[config.mk]
export PLATFORM = ihp-sg13g2
export DESIGN_NAME = loopback_checker_ctr
export DESIGN_NICKNAME = d
export VERILOG_FILES = /design/src/rtl/loopback_checker_ctr.sv
export SDC_FILE = /design/constraint.sdc
export NUM_CORES = 1
export LEC_CHECK = 0
export BUFFER_PORTS_ARGS = -buffer_cell sg13g2_buf_2
export CAP_MARGIN = 0
export CORE_AREA = 25 25 88 91
export DETAILED_ROUTE_END_ITERATION = 12
export DIE_AREA = 0 0 113 116
export GPL_TIMING_DRIVEN = 0
export PLACE_DENSITY = 0.69
export SLEW_MARGIN = 20
export SYNTH_ARGS = -nofsm -noshare
export SYNTH_HDL_FRONTEND = slang
export SYNTH_SLANG_ARGS = --single-unit
export TNS_END_PERCENT = 5
[constraint.sdc]
create_clock -name clk -period 1.5 [get_ports clk]
set_input_delay 0.15 -clock clk [delete_from_list [all_inputs] [get_ports clk]]
set_output_delay 0.15 -clock clk [all_outputs]
set_load 0.05 [all_outputs]
[src/rtl/loopback_checker_ctr.sv]
// Saturating up-counter with synchronous clear.
// Clear wins over increment; the count sticks at all-ones.
module loopback_checker_ctr #(
    parameter int W = 16
) (
    input  logic         clk,
    input  logic         rst,
    input  logic         clear,
    input  logic         inc,
    output logic [W-1:0] count
);

    always_ff @(posedge clk or posedge rst) begin
        if (rst) begin
            count <= '0;
        end else if (clear) begin
            count <= '0;
        end else if (inc && (count != {W{1'b1}})) begin
            count <= count + 1'b1;
        end
    end

endmodule

==> summary.md, run 1 <==
| Metric | Value |
|---|---|
| Result of the run | `complete, no violations` |
| Core ar. | `between 4000 and 5000 sq um` |
| Slew of the pin with the lowest slew margin | `0.3000 ns` |
| Worst r2r src | `count[12]$_DFFE_PP0P_` |
| Number of buffers added for setup after CTS | `0` |
| Cells traversed along the worst timing path | `nand4_1 > nor4_2 > a21oi_1 > nor3_1` |
| Global-route wire length before repair | `around 5.2 mm` |
| Post-route antenna net violation count | `0` |
| Resized cells post-CTS | `0` |
| Post-Syn Area | `~1600 sq um` |
| Kind of cell adding the most delay to the critical path | `simple AND/OR/NAND/NOR gates` |
| Maximum ir drop on the vdd rail | `2.527 mV` |
| Final max-slew violation count | `0` |
| Accumulated negative setup slack | `0 ns` |
| All-layer global routing usage | `about 3.7%` |
| Post-route core utilization | `44.89%` |
| Crit share post-route | `approximately 84%` |
| Leading cell types by count after synthesis | `dfrbpq_1 (16), nor3_1 (15), a21oi_1 (12)` |
| Synthesized flop and latch total | `16` |
| Root Driver | `buf_2` |
| Setup repair after global routing missed its margin | `no` |
| Number of hold buffers added after CTS | `0` |
| Worst Path Arrival | `1.31 ns` |
| Mapped Cells | `97` |
| Post-DP Area | `around 1800 sq um` |
| Routed WL per cell | `between 20 and 30 microns` |
| Relative max-transition margin | `between 80% and 90%` |
| CTS sink cnt | `16` |
| Final net count | `130` |
| Post-synthesis cell type with the largest combined area | `dfrbpq_1` |
| Hold path startpoint | `inc` |
| Final clock skew | `around 0.0034 ns` |
| Die span in x | `113 microns` |
| Core Rows | `17` |
| Max capacitance violation total | `0` |
| Setup crit start kind | `register` |
| Cell type of the slowest stage on the worst timing path | `nor4_2` |
| Final hold violation count | `0` |
| Number of vias after detailed routing | `about 790` |
| Combinational power share | `under 10%` |
| Clock-pin slew on the worst setup and hold paths | `roughly 0.050 ns` |
| Largest net degree at the start of global routing | `9` |
| Count of unresolved DRC violations after routing | `0` |
| Part of the Yosys area used for sequential elements | `50.17%` |
| Number of buffers inserted during clock tree synthesis | `5` |
| Design area | `roughly 1800 sq um` |
| Reg2reg end | `count[2]$_DFFE_PP0P_` |
| Number of failing setup endpoints in the final timing report | `0` |
| Count of placed standard cells in the final layout, fillers left out | `roughly 120` |
| Distinct cells, synth | `18` |
| Overall die area | `around 13000 sq um` |
| Number of flip-flops in the largest register | `16` |
| Switching share of power | `14.98%` |
| Synth Area per Inst | `roughly 16 sq um` |
| Largest registers ranked by flip-flop count | `count: 16 flops` |
| Initial standard-cell utilization of the core | `38.96%` |
| Ys Warns | `1` |
| Drt initial violations | `roughly 110` |
| Leakage power | `between 100 and 150 nW` |
| Antenna violations before repair | `0` |
| Critical path buffers and inverters | `0` |
| Combined area of the multi-input logic cells | `between 700 and 800 sq um` |
| Total Metal3 wirelength after detailed routing | `1.118 mm` |
| Total power per unit cell area | `427.0 nW/um^2` |
| Average vias per placed instance | `approximately 6.3` |
| Top area cells in the synthesized netlist | `dfrbpq_1 (50%), nor3_1 (8.7%), a21oi_1 (7.0%), nor2_1 (4.6%), nand4_1 (3.5%)` |
| Number of antenna cells inserted | `0` |
| Switching power | `about 120 uW` |
| Tap cell count | `0` |
| Number of cells on the worst hold path | `3` |
| Fraction of synthesized cell area taken by the top area cell type | `between 50% and 60%` |
| Max-fanout violation count | `0` |
| Wire length on Metal2 | `approximately 1.9 mm` |
| Length of routed Metal4 wiring | `between 70 and 80 microns` |
| Largest stage delay on the critical path | `approximately 0.33 ns` |
| H-tree lvl count | `2` |
| Fraction of power consumed by the clock network | `20.1%` |
| I/O pins | `20` |
| Area delta synth->final | `15.21%` |
| Worst skew pair latency | `around 0.18 ns` |
| Maximum clock insertion buffer count | `2` |
| Final estimated routing congestion in global placement | `about 0.49` |
| Post-layout min period | `around 1.3 ns` |
| Die extent in y | `around 120 microns` |
| Cell with the most instances after synthesis | `dfrbpq_1` |
| Type of the worst setup path | `register to register` |
| Reg2Reg Depth | `4` |
| Type of the most critical hold path | `input port to register` |
| R2r setup slk | `around 0.24 ns` |
| Number of cells in the design after placement | `~120` |
| Number of fillers in the final layout | `260` |
| Relative contribution of sequential cells to total power | `75.9%` |
| Destination of the worst hold path | `count[0]$_DFFE_PP0P_` |
| Achievable Freq | `0.7961 GHz` |
| Number of global-route vias before repair | `795` |
| Top FF cell, synth | `dfrbpq_1` |
| Sequential Area | `783.8 sq um` |
| Required time at the endpoint of the critical path | `approximately 1.6 ns` |
| Critical path peak fanout | `8` |
| Proportion of layout cells with a drive suffix above 1 | `a little over a fifth` |
| Setup crit end kind | `register` |
| Total gr overflow | `0` |
| Final wirelength | `approximately 3.1 mm` |
| Net count after synthesis | `101` |
| Count of port buffers added during placement | `18` |
| CTS tree | `done` |
| First-pass DRT Iterations | `4` |
| Power Internal | `~650 uW` |
| Top register by number of flip-flops | `count` |
layout by cell type (no fill, tap or decap), types with 2 or more instances in the layout:
cell type  count
buf_2         23
dfrbpq_1      16
nor3_1        15
a21oi_1       12
nor2_1        10
buf_1          7
inv_1          7
nand4_1        5
nand3_1        5
nand2_1        5
nor2b_1        4
and4_1         3
mux2_1         3
and3_1         2
o21ai_1        2
nor4_2         2
worst max-delay path by stage:
stage                                      from  cells after the start  slack, ns                    end
after detailed placement  count[12]$_DFFE_PP0P_                      4       0.26   count[0]$_DFFE_PP0P_
after global routing      count[12]$_DFFE_PP0P_                      4       0.07   count[3]$_DFFE_PP0P_
final                     count[12]$_DFFE_PP0P_                      4       0.24   count[2]$_DFFE_PP0P_
after floorplan            count[2]$_DFFE_PP0P_                      4       0.24  count[14]$_DFFE_PP0P_
after global placement    count[12]$_DFFE_PP0P_                      4       0.29   count[3]$_DFFE_PP0P_
after CTS                  count[0]$_DFFE_PP0P_                      5       0.24   count[8]$_DFFE_PP0P_
layout make-up:
| cell class | count | share of cell area, % |
|---|---|---|
| timing repair buffer | 22 | 10.69 |
| clock buffer | 5 | 2.520 |
| multi-input combinational | 71 | 39.92 |
| buffer | 3 | 1.210 |
| inverter | 7 | 2.117 |
| sequential | 16 | 43.55 |
tightest hold or removal path: stages:
cell,delay [ns]
buf_2,0.08
nor2_1,0.07
nor3_1,0.04
routing by layer:
layer	up-vias	GRT usage, %	share of wire (%)
Metal1	416	-	-
Metal2	350	10.65	62
Metal3	20	4.787	36
Metal4	0	0	2.4
Metal5	-	0	0
per-stage QoR:
step / total power, mW / worst slack [ns] / hold slack [ns]
after global placement: 0.6190 / 0.2939 / 0.3082
after CTS: 0.7744 / 0.2420 / 0.1737
after floorplan: 0.6093 / 0.2427 / 0.2608
after global routing: 0.7983 / 0.07016 / 0.1840
after detailed placement: 0.6231 / 0.2598 / 0.3091
final: 0.7685 / 0.2439 / 0.1836
kinds of logic (layout without fill, tap and decap cells):
kind of cell           count (synthesis)  count (layout)  synth area share (%)
DFF                                   16              16                 50.17
buffers and inverters                 10              37                 3.833
muxes                                  3               3                 3.484
AOI/OAI and AO/OA                     15              15                 9.059
and+or+nand+nor                       53              53                 33.45
power groups by stage:
stage	sequential [mW]	clock (mW)	combinational (mW)
CTS	0.583	0.159	0.0318
detailed placement	0.591	0	0.0318
floorplan	0.597	0	0.0121
global route	0.582	0.181	0.0349
finish	0.583	0.154	0.0310
global placement	0.591	0	0.0279
No activity file was read; power rests on OpenSTA's default activity.
==> run 2, diff against run 1 <==
--- a/config.mk
+++ b/config.mk
@@ -5,13 +5,14 @@
 export SDC_FILE = /design/constraint.sdc
 export NUM_CORES = 1
 export LEC_CHECK = 0
+export ABC_AREA = 1
 export BUFFER_PORTS_ARGS = -buffer_cell sg13g2_buf_2
 export CAP_MARGIN = 0
 export CORE_AREA = 25 25 88 91
 export DETAILED_ROUTE_END_ITERATION = 12
 export DIE_AREA = 0 0 113 116
 export GPL_TIMING_DRIVEN = 0
-export PLACE_DENSITY = 0.69
+export PLACE_DENSITY = 0.75
 export SLEW_MARGIN = 20
 export SYNTH_ARGS = -nofsm -noshare
 export SYNTH_HDL_FRONTEND = slang
==> constraint.sdc (replaced) <==
create_clock -name clk -period 1 [get_ports clk]
set_input_delay 0.1 -clock clk [delete_from_list [all_inputs] [get_ports clk]]
set_output_delay 0.1 -clock clk [all_outputs]
set_load 0.05 [all_outputs]
==> run 2 against run 1 <==
The flow now finishes with violations (negative setup slack). Via count up 50%. First-iteration DRC count fell by 0.93%. Critical path depth increased by 8. Global-route usage up 1.4 points. Non-clock buffer count increased by 48. Final area rose by 38%. Synthesized area rose by 8.1%. Die area did not move. Worst setup slack got worse by 0.90 ns. Core utilization increased by 17 points. Fmax fell by 24%. Final cell count up 65%.
==> summary.md, run 2 <==
| Metric | Value |
|---|---|
| Fraction of synthesized cell area taken by the top area cell type | `46.40%` |
| Wire length on Metal2 | `approximately 2.4 mm` |
| Required time at the endpoint of the critical path | `between 1 and 1.5 ns` |
| Average vias per placed instance | `5.741` |
| Clock-pin slew on the worst setup and hold paths | `~0.060 ns` |
| Maximum clock insertion buffer count | `2` |
| Post-route antenna net violation count | `0` |
| Number of vias after detailed routing | `between 1000 and 1500` |
| Initial standard-cell utilization of the core | `approximately 42%` |
| Synth Area per Inst | `~13 sq um` |
| All-layer global routing usage | `a little over 5%` |
| Fraction of Metal4 tracks used by global routing | `less than 1%` |
| Post-DP Area | `1920 sq um` |
| Global-route wire length before repair | `about 7.4 mm` |
| Number of global-route vias before repair | `1172` |
| Achievable Freq | `approximately 0.6 GHz` |
| Final setup slack of the worst path | `-0.6552 ns` |
| Half-perimeter wire length of the detailed placement result | `2.703 mm` |
| Top FF cell, synth | `dfrbpq_1` |
| Setup crit end kind | `register` |
| Maximum ir drop on the vdd rail | `about 3.5 mV` |
| Drt initial violations | `between 100 and 150` |
| Final wirelength | `~4.8 mm` |
| I/O pins | `20` |
| Core Rows | `17` |
| Total power per unit cell area | `between 500 and 600 nW/um^2` |
| Cells traversed along the worst timing path | `nand2_2 > nor3_2 > nand4_1 > nor3_2 > nand4_1 > nor3_2 > nand3_1 > nand2_2 > buf_8 > buf_8 > nand3_1 > nand2_2` |
| Top register by number of flip-flops | `count` |
| Number of buffers inserted during clock tree synthesis | `5` |
| Total gr overflow | `0` |
| Number of failing setup endpoints in the final timing report | `16` |
| Routed WL per cell | `23.28 microns` |
| Final clock skew | `a little under 0.006 ns` |
| Result of the run | `finished, violations left` |
| Area delta synth->final | `46.83%` |
| Total Metal3 wirelength after detailed routing | `about 1.9 mm` |
| Metal3 layer usage reported by global route | `between 7 and 8%` |
| Accumulated negative setup slack | `-9.485 ns` |
| Cell with the most instances after synthesis | `nand2_1` |
| Metal2 track utilization from global routing | `between 10% and 20%` |
| Most common cell after layout, fill and taps aside | `buf_1` |
| Number of antenna cells inserted | `0` |
| Largest stage delay on the critical path | `approximately 0.21 ns` |
| Setup crit start kind | `register` |
| Post-synthesis cell type with the largest combined area | `dfrbpq_1` |
| Antenna violations before repair | `0` |
| Cell type of the slowest stage on the worst timing path | `dfrbpq_2` |
| Net count after synthesis | `between 100 and 150` |
| Post-route core utilization | `between 60% and 70%` |
| First-pass DRT Iterations | `4` |
| Mapped Cells | `approximately 130` |
| Part of the Yosys area used for sequential elements | `between 40 and 50%` |
| Type of the worst setup path | `register to register` |
| Root Driver | `buf_2` |
| Post-layout min period | `around 1.7 ns` |
| Total power | `about 1.3 mW` |
| Setup repair after global routing missed its margin | `yes` |
| Max-fanout violation count | `0` |
| Length of routed Metal4 wiring | `around 550 microns` |
| Kind of cell adding the most delay to the critical path | `simple AND/OR/NAND/NOR gates` |
| Final max-slew violation count | `0` |
| Max capacitance violation total | `0` |
| Relative max-transition margin | `approximately 90%` |
| Distinct cells, synth | `16` |
| Final net count | `208` |
| Type of the most critical hold path | `input port to register` |
| Critical path buffers and inverters | `2` |
| CTS tree | `done` |
| Count of port buffers added during placement | `19` |
| Slew of the pin with the lowest slew margin | `about 0.24 ns` |
| Final estimated routing congestion in global placement | `a little under 0.5` |
| Largest net degree at the start of global routing | `9` |
| Top area cells in the synthesized netlist | `dfrbpq_1 (46%), nand2_1 (14%), nand3_1 (8.6%), nor3_1 (7.0%), nor2_1 (6.9%)` |
| Tap cell count | `0` |
| Violations in the final reports | `negative setup slack` |
| Final hold violation count | `0` |
| CTS sink cnt | `16` |
| Core ar. | `roughly 4000 sq um` |
| Leading cell types by count after synthesis | `nand2_1 (33), dfrbpq_1 (16), inv_1 (16), nand3_1 (16), nor2_1 (16)` |
| Crit share post-route | `165.5%` |
| Critical path peak fanout | `8` |
| Proportion of layout cells with a drive suffix above 1 | `a little under a third` |
| Die span in x | `between 100 and 150 microns` |
| Ys Warns | `1` |
| Design area | `2480 sq um` |
| Number of flip-flops in the largest register | `16` |
| Largest registers ranked by flip-flop count | `count: 16 flops` |
| Commonest cells after routing, fill and taps aside | `buf_1 (50), buf_2 (27), nand2_1 (20), nand2_2 (16), nand3_1 (16)` |
| Count of unresolved DRC violations after routing | `0` |
| Worst Path Arrival | `~1.7 ns` |
| Global route hottest layer | `Metal2` |
| Post-Syn Area | `roughly 1700 sq um` |
| Worst skew pair latency | `between 0.15 and 0.2 ns` |
| Overall die area | `roughly 13000 sq um` |
| Die extent in y | `approximately 120 microns` |
| Synthesized flop and latch total | `16` |
| H-tree lvl count | `2` |
| Leakage power | `110.9 nW` |
-- run 2: worst register-to-register path, stage by stage (launching register included) --
cell      delay, ns
dfrbpq_2       0.21
nand2_2        0.06
nor3_2         0.10
nand4_1        0.17
nor3_2         0.12
nand4_1        0.18
nor3_2         0.11
nand3_1        0.13
nand2_2        0.09
buf_8          0.09
buf_8          0.07
nand3_1        0.12
nand2_2        0.07
-- run 2: cells by family after synthesis --
| logic type | Yosys count | synth area share [%] |
|---|---|---|
| compound gates | 3 | 1.611 |
| buf+inv | 20 | 7.411 |
| flops | 16 | 46.40 |
| simple gates | 89 | 44.58 |
-- run 2: path summary, 6_finish.rpt --
path | cells past startpoint | end | slack, ns | startpoint
max in group asynchronous | 3 | count[5]$_DFFE_PP0P_ | 0.57 | rst
min in group asynchronous | 3 | count[0]$_DFFE_PP0P_ | 0.40 | rst
worst max-delay path | 12 | count[3]$_DFFE_PP0P_ | -0.66 | count[0]$_DFFE_PP0P_
worst min register to register | 2 | count[15]$_DFFE_PP0P_ | 0.31 | count[15]$_DFFE_PP0P_
worst max register to register | 12 | count[3]$_DFFE_PP0P_ | -0.66 | count[0]$_DFFE_PP0P_
worst min-delay path | 3 | count[15]$_DFFE_PP0P_ | 0.13 | inc
-- run 2: layout make-up --
type                            count  area (sq um)
Timing Repair Buffer               69         595.1
Inverter                           16         90.72
Multi-Input combinational cell     92         874.5
Fill cell                         217          1530
Clock buffer                        8         67.13
Sequential cell                    16         791.1
Buffer                              4         61.69
-- run 2: repair_timing --
action / in CTS / in global routing
hold buffers: 0 / 0
resized for setup: 14 / 22
setup buffers: 62 / 4
pin swaps: 15 / 15
endpoints found under the setup margin: 16 / 16
-- run 2: where the power goes --
| group | switching (mW) | internal [mW] |
|---|---|---|
| registers | 0.00488 | 0.875 |
| logic | 0.0815 | 0.0496 |
| clock network | 0.156 | 0.133 |
| total | 0.242 | 1.06 |
-- run 2: metal layers --
layer	vias up	part of all wire, %
Metal4	0	12
Metal2	504	49
Metal3	92	39
Metal1	581	-
Metal5	-	0
-- run 2: through the flow --
| step | hold slack, ns | instances | setup slack [ns] |
|---|---|---|---|
| after global routing | 0.1189 | 205 | -0.7994 |
| after floorplan | 0.2132 | 128 | -0.6846 |
| after global placement | 0.2880 | 147 | -0.8319 |
| after CTS | 0.09152 | 212 | -0.6616 |
| final | 0.1337 | 205 | -0.6552 |
| after detailed placement | 0.2903 | 154 | -1.034 |
